## src/rtl/vga_pkg.sv

```systemverilog
// Shared VGA timing constants and the framebuffer arbiter state type.
package vga_pkg;

  localparam int H_ACTIVE = 640;
  localparam int H_FRONT  = 16;
  localparam int H_SYNC   = 96;
  localparam int H_BACK   = 48;
  localparam int H_TOTAL  = H_ACTIVE + H_FRONT + H_SYNC + H_BACK;

  localparam int V_ACTIVE = 480;
  localparam int V_FRONT  = 10;
  localparam int V_SYNC   = 2;
  localparam int V_BACK   = 33;
  localparam int V_TOTAL  = V_ACTIVE + V_FRONT + V_SYNC + V_BACK;

  localparam int FRAME_PIXELS = H_ACTIVE * V_ACTIVE;

  localparam int FB_ADDR_W     = 19;
  localparam int FB_DATA_W     = 8;
  localparam int FB_FIFO_DEPTH = 16;
  localparam int FB_FIFO_LOW   = 4;

  typedef enum logic [1:0] {
    IDLE  = 2'd0,
    FETCH = 2'd1,
    DONE  = 2'd2
  } arb_state_t;

endpackage

```

## src/rtl/vga_pixel_fifo.sv

```systemverilog
// First-word-fall-through pixel FIFO with flush and occupancy count.
module vga_pixel_fifo #(
  parameter int DATA_W = 8,
  parameter int DEPTH  = 16
) (
  input  logic                         clk,
  input  logic                         rst,
  input  logic                         flush,
  input  logic                         push,
  input  logic [DATA_W-1:0]            push_data,
  input  logic                         pop,
  output logic [DATA_W-1:0]            pop_data,
  output logic                         valid,
  output logic [$clog2(DEPTH):0]       count
);

  localparam int PTR_W = $clog2(DEPTH);
  localparam int CNT_W = PTR_W + 1;
  localparam logic [CNT_W-1:0] FULL_LVL = CNT_W'(DEPTH);

  logic [DATA_W-1:0] mem [DEPTH];
  logic [PTR_W-1:0]  wr_ptr_reg;
  logic [PTR_W-1:0]  rd_ptr_reg;
  logic [CNT_W-1:0]  count_reg;
  logic              do_push;
  logic              do_pop;

  // Pops on empty are ignored here; the caller tracks underflow.
  assign do_pop  = pop && (count_reg != '0) && !flush;
  assign do_push = push && ((count_reg != FULL_LVL) || do_pop) && !flush;

  always_ff @(posedge clk) begin
    if (do_push) begin
      mem[wr_ptr_reg] <= push_data;
    end
  end

  always_ff @(posedge clk) begin
    if (rst || flush) begin
      wr_ptr_reg <= '0;
      rd_ptr_reg <= '0;
      count_reg  <= '0;
    end else begin
      if (do_push) begin
        wr_ptr_reg <= wr_ptr_reg + PTR_W'(1);
      end
      if (do_pop) begin
        rd_ptr_reg <= rd_ptr_reg + PTR_W'(1);
      end
      case ({do_push, do_pop})
        2'b10:   count_reg <= count_reg + CNT_W'(1);
        2'b01:   count_reg <= count_reg - CNT_W'(1);
        default: count_reg <= count_reg;
      endcase
    end
  end

  assign valid    = (count_reg != '0);
  assign pop_data = valid ? mem[rd_ptr_reg] : '0;
  assign count    = count_reg;

endmodule

```

## src/rtl/vga_fb_arbiter.sv

```systemverilog
// Framebuffer RAM arbiter: display prefetch into a pixel FIFO plus a host req/ack port.
// Build option: define VGA_FB_HOST_READ_EN to enable host reads (otherwise every host grant is a write).
module vga_fb_arbiter #(
  parameter int H_ACTIVE   = vga_pkg::H_ACTIVE,
  parameter int V_ACTIVE   = vga_pkg::V_ACTIVE,
  parameter int ADDR_W     = vga_pkg::FB_ADDR_W,
  parameter int DATA_W     = vga_pkg::FB_DATA_W,
  parameter int FIFO_DEPTH = vga_pkg::FB_FIFO_DEPTH,
  parameter int FIFO_LOW   = vga_pkg::FB_FIFO_LOW
) (
  input  logic              clk,
  input  logic              rst,
  input  logic              frame_start,
  input  logic              pix_re,
  output logic [DATA_W-1:0] pix_data,
  output logic              pix_valid,
  output logic              underflow,
  input  logic              host_req,
  input  logic              host_we,
  input  logic [ADDR_W-1:0] host_addr,
  input  logic [DATA_W-1:0] host_wdata,
  output logic              host_ack,
  output logic [DATA_W-1:0] host_rdata,
  output logic              mem_en,
  output logic              mem_we,
  output logic [ADDR_W-1:0] mem_addr,
  output logic [DATA_W-1:0] mem_wdata,
  input  logic [DATA_W-1:0] mem_rdata
);

  import vga_pkg::*;

  localparam int FRAME = H_ACTIVE * V_ACTIVE;
  localparam int CNT_W = $clog2(FIFO_DEPTH) + 1;
  localparam logic [ADDR_W-1:0] LAST_ADDR = ADDR_W'(FRAME - 1);
  localparam logic [CNT_W:0]    DEPTH_LVL = (CNT_W + 1)'(FIFO_DEPTH);
  localparam logic [CNT_W-1:0]  LOW_LVL   = CNT_W'(FIFO_LOW);

  arb_state_t        state_reg;
  logic [ADDR_W-1:0] fetch_addr_reg;
  logic              disp_inflight_reg;
  logic              host_ack_reg;
  logic              underflow_reg;

  logic [CNT_W-1:0]  fifo_count;
  logic [CNT_W:0]    fifo_level;
  logic              eligible;
  logic              urgent;
  logic              host_ok;
  logic              grant_disp;
  logic              grant_host;
  logic              host_is_write;
  logic              fifo_push;
  logic              fifo_pop;

  // Reserve a FIFO slot for the read already in flight so a push can never overflow.
  assign fifo_level = {1'b0, fifo_count} + {{CNT_W{1'b0}}, disp_inflight_reg};
  assign eligible   = (state_reg == FETCH) && (fifo_level < DEPTH_LVL);
  assign urgent     = eligible && (fifo_count < LOW_LVL);
  // The ack cycle still counts as in flight, so a held request is served every other cycle.
  assign host_ok    = host_req && !host_ack_reg;

  // No display grant in the frame_start cycle: it would read a stale fetch address.
  assign grant_disp = !rst && !frame_start && (urgent || (eligible && !host_ok));
  assign grant_host = !rst && !urgent && host_ok;

  always_comb begin
    mem_en    = grant_disp || grant_host;
    mem_we    = grant_host && host_is_write;
    mem_addr  = '0;
    mem_wdata = '0;
    if (grant_host) begin
      mem_addr = host_addr;
      if (host_is_write) begin
        mem_wdata = host_wdata;
      end
    end else if (grant_disp) begin
      mem_addr = fetch_addr_reg;
    end
  end

  always_ff @(posedge clk) begin
    if (rst) begin
      state_reg         <= IDLE;
      fetch_addr_reg    <= '0;
      disp_inflight_reg <= 1'b0;
      host_ack_reg      <= 1'b0;
      underflow_reg     <= 1'b0;
    end else begin
      host_ack_reg <= grant_host;
      if (frame_start) begin
        state_reg         <= FETCH;
        fetch_addr_reg    <= '0;
        disp_inflight_reg <= 1'b0;
        underflow_reg     <= 1'b0;
      end else begin
        disp_inflight_reg <= grant_disp;
        if (grant_disp) begin
          fetch_addr_reg <= fetch_addr_reg + ADDR_W'(1);
          if (fetch_addr_reg == LAST_ADDR) begin
            state_reg <= DONE;
          end
        end
        if (pix_re && !pix_valid) begin
          underflow_reg <= 1'b1;
        end
      end
    end
  end

`ifdef VGA_FB_HOST_READ_EN
  logic host_rd_inflight_reg;

  always_ff @(posedge clk) begin
    if (rst) begin
      host_rd_inflight_reg <= 1'b0;
    end else begin
      host_rd_inflight_reg <= grant_host && !host_we;
    end
  end

  assign host_is_write = host_we;
  assign host_rdata    = (host_ack_reg && host_rd_inflight_reg) ? mem_rdata : '0;
`else
  logic unused_host_we;

  assign unused_host_we = host_we;
  assign host_is_write  = 1'b1;
  assign host_rdata     = '0;
`endif

  // A display read issued last cycle lands now; frame_start discards it via flush.
  assign fifo_push = disp_inflight_reg && !frame_start;
  assign fifo_pop  = pix_re && !frame_start;

  vga_pixel_fifo #(
    .DATA_W (DATA_W),
    .DEPTH  (FIFO_DEPTH)
  ) u_fifo (
    .clk       (clk),
    .rst       (rst),
    .flush     (frame_start),
    .push      (fifo_push),
    .push_data (mem_rdata),
    .pop       (fifo_pop),
    .pop_data  (pix_data),
    .valid     (pix_valid),
    .count     (fifo_count)
  );

  assign host_ack  = host_ack_reg;
  assign underflow = underflow_reg;

endmodule

```

## config.mk

```make
export PLATFORM = asap7
export DESIGN_NAME = vga_fb_arbiter
export DESIGN_NICKNAME = d
export VERILOG_FILES = /design/src/rtl/vga_pkg.sv /design/src/rtl/vga_pixel_fifo.sv /design/src/rtl/vga_fb_arbiter.sv
export SDC_FILE = /design/constraint.sdc
export NUM_CORES = 1
export LEC_CHECK = 0
export BUFFER_PORTS_ARGS = -buffer_cell BUFx4_ASAP7_75t_R
export CAP_MARGIN = 20
export CORE_ASPECT_RATIO = 2
export CORE_UTILIZATION = 46
export CORNER = WC
export CTS_BUF_LIST = BUFx8_ASAP7_75t_R BUFx16f_ASAP7_75t_R
export DETAILED_ROUTE_END_ITERATION = 10
export PLACE_DENSITY_LB_ADDON = 0.08
export SYNTH_ARGS = -nofsm -noshare
export SYNTH_HDL_FRONTEND = slang
export SYNTH_SLANG_ARGS = --single-unit
```

## constraint.sdc

```tcl
# times in ps, capacitances in fF
create_clock -name clk -period 751 [get_ports clk]
set_input_delay 112.65 -clock clk [delete_from_list [all_inputs] [get_ports clk]]
set_output_delay 112.65 -clock clk [all_outputs]
set_load 5 [all_outputs]
```

==> results of run 1 <==
[worst max path at each step]
stage / slack, ps / endpoint / from
after floorplan: 131 / u_fifo.count[3] / u_fifo.count[2]
after global placement: 106 / u_fifo.count[3] / pix_re
after detailed placement: 100 / u_fifo.count[3] / pix_re
after CTS: 6 / pix_data[7] / flop
after global routing: 17 / pix_data[7] / flop
final: 33 / pix_data[7] / flop
[per-layer routing]
| metal | global-route usage | up-vias | part of all wire |
|---|---|---|---|
| M1 | - | 3395 | - |
| M2 | 0.1740 | 4685 | 0.36 |
| M3 | 0.2154 | 274 | 0.55 |
| M4 | 0.02745 | 46 | 0.057 |
| M5 | 0.02239 | 0 | 0.022 |
| M6 | 0 | 0 | 0 |
| M7 | 0 | - | 0 |
[area by class of cell]
class,count,area share
Tie cell,8,0.002536
Tap cell,172,0.03634
Clock buffer,20,0.04332
Clock inverter,10,0.004332
Inverter,111,0.03529
Multi-Input combinational cell,634,0.4528
Sequential cell,169,0.3573
Timing Repair Buffer,94,0.06804
[power breakdown]
group	switching (W)	total (W)	internal [W]
Clock	0.0000840	0.000220	0.000136
Combinational	0.0000272	0.0000646	0.0000363
Sequential	0.00000849	0.000230	0.000221
Total	0.000120	0.000514	0.000393
[worst max-delay path, delay by kind of cell (launching register included)]
kind	cells	cell delay [ps]
flip-flops	1	163
buffers and inverters	2	143
AO/OA/AOI/OAI	2	100
AND/OR/NAND/NOR	2	82
[cell usage after synthesis (all sizes together)]
library cell  number
NAND2            201
DFFHQN           169
OA21             141
BUF              116
INV              111
OA211             62
AO21              38
OR3               32
AND3              28
OR4               26
AND2              24
AO32              19
NOR2              16
XNOR2              9
AOI21              8
AND4               6
OR2                6
OAI21              5
AND5               4
AOI211             3
FA                 2
OR5                2
OA22               1
OA31               1
TIELO              1
[cell usage in the layout, fill, tap and decap left out, drive strengths merged, types with 5 or more instances in the layout]
| cell | Yosys | layout |
|---|---|---|
| AND2 | 24 | 24 |
| AND3 | 28 | 28 |
| AND4 | 6 | 6 |
| AO21 | 38 | 38 |
| AO32 | 19 | 19 |
| AOI21 | 8 | 8 |
| BUF | 116 | 114 |
| DFFHQN | 169 | 169 |
| INV | 111 | 121 |
| NAND2 | 201 | 201 |
| NOR2 | 16 | 16 |
| OA21 | 141 | 141 |
| OA211 | 62 | 62 |
| OAI21 | 5 | 5 |
| OR2 | 6 | 6 |
| OR3 | 32 | 32 |
| OR4 | 26 | 26 |
| TIELO | 1 | 8 |
| XNOR2 | 9 | 9 |
[through the flow]
| step | worst slack, ps | hold WS, ps |
|---|---|---|
| floorplan | 131.1 | 75.27 |
| finish | 32.82 | 25.39 |
| detailed placement | 100.1 | 83.19 |
| global route | 16.73 | 21.70 |
| global placement | 106.1 | 82.52 |
| CTS | 5.655 | 21.31 |
[what timing repair did]
item,in CTS,in global routing
endpoints found under the hold margin,0,0
setup buffers,0,1
setup endpoints to repair,0,5
[cell families after synthesis]
kind of cell / count (synthesis) / share of synthesized area
AOI/OAI and AO/OA: 278 / 0.2338
xor gates and xnor gates: 9 / 0.01141
adders and majority gates: 2 / 0.003228
buffers and inverters: 227 / 0.1158
DFF: 169 / 0.3897
other: 1 / 0.0003459
and+or+nand+nor: 345 / 0.2457
==> impl_metrics.json, run 1 <==
{
  "slowest_stage": "DFFHQNx3",
  "r2r_cells": 11,
  "design_area_um2": 138.0,
  "critical_path_class": "flop to primary output",
  "drive_above_1_share": 0.3556,
  "multi_input_area_um2": 62.49,
  "startpoint_type": "flop",
  "end_kind": "primary output",
  "diodes": 0,
  "vias": 8400,
  "drt_iter0_drc": 149,
  "holdBufCountCts": 0,
  "largest_reg_flops": 128,
  "dp_cells": 1187,
  "netlist_area_um2": 126.5,
  "min-delay-start": "rst",
  "cts_buffers": 17,
  "clkSlewWorstSetupHoldPaths_ps": 19,
  "max_stage_delay_ps": 163,
  "clk_latency_ps": 116,
  "syn_inst": 1031,
  "start_util": 0.4669,
  "htree_levels": 4,
  "drv_cap": 0,
  "finalWorstPathRequiredPeriod_ps": 718.2,
  "ant_nets": 0,
  "drc": 0,
  "hold_violations": 0,
  "grt_pass1_vias": 7853,
  "required_ps": 638,
  "fill_cells": 1474,
  "rsz0062_at_grt": "no",
  "synth_top_cell_by_area": "DFFHQNx1",
  "dp_hpwl_um": 1764,
  "seq_area_um2": 49.31,
  "netlist.area_leader.share": 0.3897,
  "tritoncts": "done",
  "syn2layout_area_growth_pct": 9.132,
  "wl_m2_um": 953,
  "portBuffers": 79,
  "ios": 89,
  "nets": 1078,
  "fp.dieArea_um2": 349.2,
  "ys_top_cells_by_area": "DFFHQNx1, NAND2x1, OA21x2, OA211x2, BUFx2",
  "final_util": 0.5095,
  "rr_endpoint": "u_fifo.count[3]",
  "grt_overflow": 0,
  "via_per_inst": 6.897,
  "min_path_cells": 2,
  "setup_viol": 0,
  "ys_seq_area_frac": 0.3897,
  "hold_class": "primary input to flop",
  "arrival_ps": 606,
  "m4WireLength_um": 150,
  "p_total_w": 0.0005140,
  "finalCritPeriodShare": 0.9563,
  "worst-r2r-setup-slack_ps": 121,
  "ir_drop_mv": 1.608,
  "clock_skew_ps": 12.48,
  "slew_headroom": 0.2017,
  "ctsResizeCount": 0,
  "stdcell_count": 1218,
  "wl_per_cell_um": 2.144,
  "grt_max_degree": 34,
  "power.density_nw_per_um2": 3725,
  "root_buffer": "BUFx8",
  "gp_congestion": 0.5392,
  "cts_sinks": 169,
  "firstDrtPassIters": 4,
  "critPathMaxFanout": 32,
  "setup_tns_ps": 0,
  "groute.usage.overall": 0.09158,
  "tightestPinTransition_ps": 255.5,
  "core_um2": 270.8,
  "drt-total-wl_um": 2612,
  "maxSlewViolCount": 0,
  "synth_cell_types": 31,
  "leakage_nw": 1768,
  "placed_area_um2": 131.3,
  "die_h_um": 25.45,
  "max_clock_freq_mhz": 1392,
  "r2r-start": "u_fifo.count[2]",
  "min_to": "state_reg[0]",
  "die_w_um": 13.72,
  "grt_first_pass_wirelength_um": 4020,
  "outcome": "completed",
  "wl_m3_um": 1449,
  "ys_ff_latch": 169,
  "crit_chain": "BUFx5, OA211x2, OR3x1, AND3x1, AO21x1, BUFx4",
  "rows": 86,
  "postSynthAreaPerCell_um2": 0.1226,
  "cts_max_path_buffers": 2,
  "yosys_warnings": 1
}
Power figures use the tool's default switching activity.
==> run 2, diff against run 1 <==
- CORE_ASPECT_RATIO: 2 -> 0.7
- MAX_ROUTING_LAYER: default -> M5
==> run 2 against run 1 <==
  * Clock power is 3% higher
  * Maximum frequency increased by 1.9%
  * Worst hold slack improved by 2.7 ps
  * Core utilization shrank 0.93 points
  * Largest power group unchanged
  * Highest routed layer unchanged
==> impl_metrics.json, run 2 (synthesis gave the netlist of run 1 again) <==
{
  "drt_iter0_drc": 186,
  "startpoint_type": "flop",
  "setup_viol": 0,
  "drv_cap": 0,
  "tightestPinTransition_ps": 255.6,
  "cp_num_buf_inv": 2,
  "cts_sinks": 169,
  "finalCritPeriodShare": 0.9384,
  "drc": 0,
  "drive_above_1_share": 0.3547,
  "arrival_ps": 592,
  "cts_max_path_buffers": 2,
  "nets": 1077,
  "core_um2": 272.2,
  "mostFrequentLayoutCells": "NAND2x1, DFFHQNx1, OA21x2",
  "power.density_nw_per_um2": 3805,
  "outcome": "completed",
  "slew_headroom": 0.2014,
  "worst-r2r-setup-slack_ps": 94,
  "rows": 51,
  "wl_per_cell_um": 2.099,
  "setup_slack_ps": 46.29,
  "clkSlewWorstSetupHoldPaths_ps": 19,
  "ant_nets": 0,
  "dp_hpwl_um": 1605,
  "leakage_nw": 1771,
  "critPathMaxFanout": 24,
  "diodes": 0,
  "ir_drop_mv": 1.619,
  "crit_chain": "OR5x1, OA211x2, BUFx2, AO32x1, BUFx4",
  "clk_latency_ps": 113,
  "cts_buffers": 17,
  "ctsResizeCount": 0,
  "tritoncts": "done",
  "holdBufCountCts": 0,
  "grt_pass1_vias": 7231,
  "vias": 8322,
  "die_w_um": 21.82,
  "required_ps": 638,
  "firstDrtPassIters": 4,
  "end_kind": "primary output",
  "portBuffers": 79,
  "hold_class": "primary input to flop",
  "slowest_stage": "DFFHQNx1",
  "max_stage_delay_ps": 132,
  "root_buffer": "BUFx8",
  "grt_overflow": 0,
  "fp.dieArea_um2": 346.2,
  "clock_skew_ps": 8.082,
  "setup_tns_ps": 0,
  "start_util": 0.4646,
  "p_total_w": 0.0005180,
  "htree_levels": 4,
  "grt_max_degree": 39,
  "fill_cells": 1464,
  "final_util": 0.5003,
  "grt_first_pass_wirelength_um": 3748,
  "die_h_um": 15.87,
  "maxSlewViolCount": 0,
  "drt-total-wl_um": 2410,
  "finalWorstPathRequiredPeriod_ps": 704.7,
  "hold_slack_ps": 28.13,
  "cp_top_family": "compound AO/OA/AOI/OAI gates",
  "critical_path_class": "flop to primary output",
  "syn2layout_area_growth_pct": 7.668,
  "max_clock_freq_mhz": 1419,
  "place_ws_ps": 94.93,
  "hold_violations": 0,
  "groute.usage.overall": 0.1112,
  "ios": 89,
  "gp_congestion": 0.5790,
  "mostFrequentLayoutCell": "NAND2x1",
  "largest_reg_flops": 128,
  "rsz0062_at_grt": "no",
  "via_per_inst": 7.249
}
## run 2: cell count changes in the layout (fill, tap and decap cells not counted), sizes merged
cell,previous run,this run
BUF,114,115
INV,121,120
## run 2: cell type report
cell class / instances / area (um2) / share of cell area
Tap cell: 102 / 2.974 / 0.02185
Clock inverter: 9 / 0.5395 / 0.003962
Timing Repair Buffer: 93 / 9.287 / 0.06822
Multi-Input combinational cell: 634 / 62.49 / 0.4590
Tie cell: 8 / 0.3499 / 0.002570
Inverter: 111 / 4.870 / 0.03577
Clock buffer: 22 / 6.328 / 0.04648
Sequential cell: 169 / 49.31 / 0.3622
## run 2: metrics by stage
step / std cells / cell area (um2)
2_1_floorplan: 1038 / 126.8
3_3_place_gp: 1116 / 129.1
3_5_place_dp: 1116 / 129.1
4_1_cts: 1147 / 136.0
5_1_grt: 1148 / 136.1
6_report: 1148 / 136.1
## run 2: timing repair
| item | in CTS | in global routing |
|---|---|---|
| endpoints found under the hold margin | 0 | 0 |
| setup endpoints to repair | 0 | 2 |
| setup buffers | 0 | 1 |
## run 2: path summary, 6_finish.rpt
path                      from               to  cells past startpoint
max          disp_inflight_reg      mem_addr[2]                      5
min                        rst     state_reg[0]                      2
max reg2reg    u_fifo.count[2]  u_fifo.count[3]                     11
min reg2reg       state_reg[1]     state_reg[1]                      1
## run 2: metal layers
layer  wire length [um]  vias up  GRT usage
M1                    -     3394          -
M2                 1201     4543     0.2255
M3                 1005      291     0.1451
M4                  128       94    0.02663
M5                   73        0    0.02324
M6                    0        0          -
M7                    0        -          -
## run 2: where the power goes
group | total (W) | leakage [nW] | switching (W) | internal [W]
combinational | 0.0000621 | 1100 | 0.0000249 | 0.0000361
sequential | 0.000230 | 527 | 0.00000846 | 0.000221
clock | 0.000226 | 143 | 0.0000838 | 0.000142
==> run 3, diff against run 2 <==
- ABC_AREA: default -> 1
- CORE_MARGIN: default -> 1.5
==> run 3 against run 2 <==
  * Clock power increased by 7%
  * Sequential power down 5%
  * Global-route usage shrank 0.99 points
  * Non-clock buffer count grew 7
  * Worst setup slack improved by 6.5 ps
  * Core utilization is 1.2 points higher
  * Flip-flop and latch count unchanged
  * Die area is 15% higher
  * Via count up 1.4%
  * Clock skew is 0.54 ps higher
  * Maximum frequency up 0.92%
==> impl_metrics.json, run 3 <==
{
  "yosysMostFrequentCell": "DFFHQNx1",
  "seq_area_um2": 49.32,
  "hold_class": "primary input to flop",
  "syn2layout_area_growth_pct": 8.297,
  "p_total_w": 0.0005000,
  "gp_congestion": 0.5920,
  "drv_cap": 0,
  "wl_m2_um": 1208,
  "tightestPinTransition_ps": 278.2,
  "root_buffer": "BUFx8",
  "yosys_warnings": 1,
  "finalCritPeriodShare": 0.9298,
  "via_per_inst": 7.140,
  "startpoint_type": "flop",
  "leakage_nw": 1991,
  "clkSlewWorstSetupHoldPaths_ps": 19,
  "hold_slack_ps": 18.57,
  "power.density_nw_per_um2": 3522,
  "grt_pass1_vias": 7736,
  "ir_drop_mv": 1.701,
  "fp.dieArea_um2": 396.8,
  "maxSlewViolCount": 0,
  "vias": 8439,
  "wl_per_cell_um": 2.102,
  "ys_top_cells_by_count": "DFFHQNx1, AO21x1, OAI21x1",
  "synth_flop_cell": "DFFHQNx1",
  "grt_first_pass_wirelength_um": 3939,
  "ant_nets": 0,
  "synth_cell_types": 33,
  "drive_above_1_share": 0.2157,
  "outcome": "completed",
  "netlist_area_um2": 131.1,
  "htree_levels": 4,
  "setup_viol": 0,
  "rr_endpoint": "u_fifo.count[3]",
  "end_kind": "primary output",
  "portBuffers": 79,
  "nets": 1110,
  "hold_violations": 0,
  "tritoncts": "done",
  "multi_input_area_um2": 67.53,
  "dp_hpwl_um": 1752,
  "largest_reg_flops": 128,
  "dp_cells": 1150,
  "setup_tns_ps": 0,
  "place_ws_ps": 150.0,
  "rsz0062_at_grt": "no",
  "drt_iter0_drc": 143,
  "rows": 51,
  "cts_buffers": 17,
  "worst-r2r-setup-slack_ps": 171,
  "firstDrtPassIters": 3,
  "cts_max_path_buffers": 2,
  "mostFrequentLayoutCell": "DFFHQNx1",
  "syn_inst": 1021,
  "ys_ff_latch": 169,
  "stdcell_count": 1182,
  "grt_overflow": 0,
  "ctsResizeCount": 0,
  "crit_path_end": "pix_data[1]",
  "postSynthAreaPerCell_um2": 0.1284,
  "arrival_ps": 586,
  "ios": 89,
  "drt-total-wl_um": 2485,
  "wl_m3_um": 1056,
  "setup_slack_ps": 52.74,
  "groute.usage.overall": 0.1013,
  "r2r_cells": 12,
  "critPathMaxFanout": 44,
  "postCtsSetupBuffers": 0,
  "clock_skew_ps": 8.623,
  "die_w_um": 23.18,
  "clk_latency_ps": 114,
  "fill_cells": 1498,
  "mostFrequentLayoutCells": "DFFHQNx1, AO21x1, OAI21x1",
  "grt_max_degree": 65,
  "core_um2": 277.4,
  "start_util": 0.4726,
  "finalWorstPathRequiredPeriod_ps": 698.3,
  "synth_top_cell_by_area": "DFFHQNx1",
  "holdBufCountCts": 0,
  "required_ps": 638,
  "m4WireLength_um": 122,
  "diodes": 0,
  "cts_sinks": 169,
  "critical_path_class": "flop to primary output",
  "r2r-start": "u_fifo.count[3]",
  "die_h_um": 17.12,
  "slew_headroom": 0.1305,
  "synthArstFlopShare": 0,
  "netlist.area_leader.share": 0.3759,
  "drc": 0,
  "ys_seq_area_frac": 0.3759,
  "ys_top_cells_by_area": "DFFHQNx1, OAI21x1, AO21x1, AOI21x1, NAND2x1",
  "max_clock_freq_mhz": 1432
}
run 3: report_power, final:
part | internal (W) | switching (W) | total [W]
logic | 0.0000175 | 0.0000221 | 0.0000409
clock network | 0.000156 | 0.0000853 | 0.000241
registers | 0.000216 | 0.00000123 | 0.000218
total | 0.000389 | 0.000109 | 0.000500
run 3: worst min path at each step:
stage	depth (start not counted)	slack, ps	end	from
after floorplan	1	74	u_fifo.mem[11][2]	u_fifo.mem[11][2]
after global placement	1	76	u_fifo.mem[11][1]	u_fifo.mem[11][1]
after detailed placement	1	77	u_fifo.mem[11][0]	u_fifo.mem[11][0]
after CTS	2	15	state_reg[0]	rst
after global routing	2	13	state_reg[0]	rst
final	2	19	state_reg[0]	rst
run 3: metal layers:
| layer | GRT usage | up-vias | share of wire |
|---|---|---|---|
| M6 | - | 0 | 0 |
| M4 | 0.02430 | 102 | 0.049 |
| M1 | - | 3417 | - |
| M5 | 0.02354 | 0 | 0.039 |
| M2 | 0.2035 | 4626 | 0.49 |
| M3 | 0.1333 | 294 | 0.42 |
| M7 | - | - | 0 |
run 3: cell type report:
type                       count  area share
sequential                   169      0.3474
tap                          102     0.02095
timing repair buffer         100     0.06871
clock inverter                 8    0.002978
clock buffer                  24     0.04909
inverter                     102     0.03266
multi-input combinational    669      0.4757
tie                            8    0.002465
run 3: critical path: stages (launching register included):
cell	delay, ps
DFFHQNx2	102
INVx4	69
BUFx2	95
AO21x1	42
AO21x1	27
AOI21x1	18
OAI21x1	33
AOI21x1	21
BUFx4	56
run 3: through the flow:
| step | area (um2) | utilization |
|---|---|---|
| 5_1_grt | 142.0 | 0.5119 |
| 2_1_floorplan | 131.4 | - |
| 3_5_place_dp | 134.6 | 0.4852 |
| 3_3_place_gp | 134.6 | 0.4852 |
| 4_1_cts | 142.0 | 0.5119 |
| 6_report | 142.0 | 0.5119 |
run 3: logic make-up (layout without fill, tap and decap cells):
logic type | Yosys count | after routing | share of synthesized area
AOI/OAI and AO/OA | 380 | 380 | 0.3054
xor gates and xnor gates | 1 | 1 | 0.001223
adders and majority gates | 2 | 2 | 0.003114
buffers and inverters | 182 | 234 | 0.1086
DFF | 169 | 169 | 0.3759
other | 1 | 8 | 0.0003337
and+or+nand+nor | 286 | 286 | 0.2054
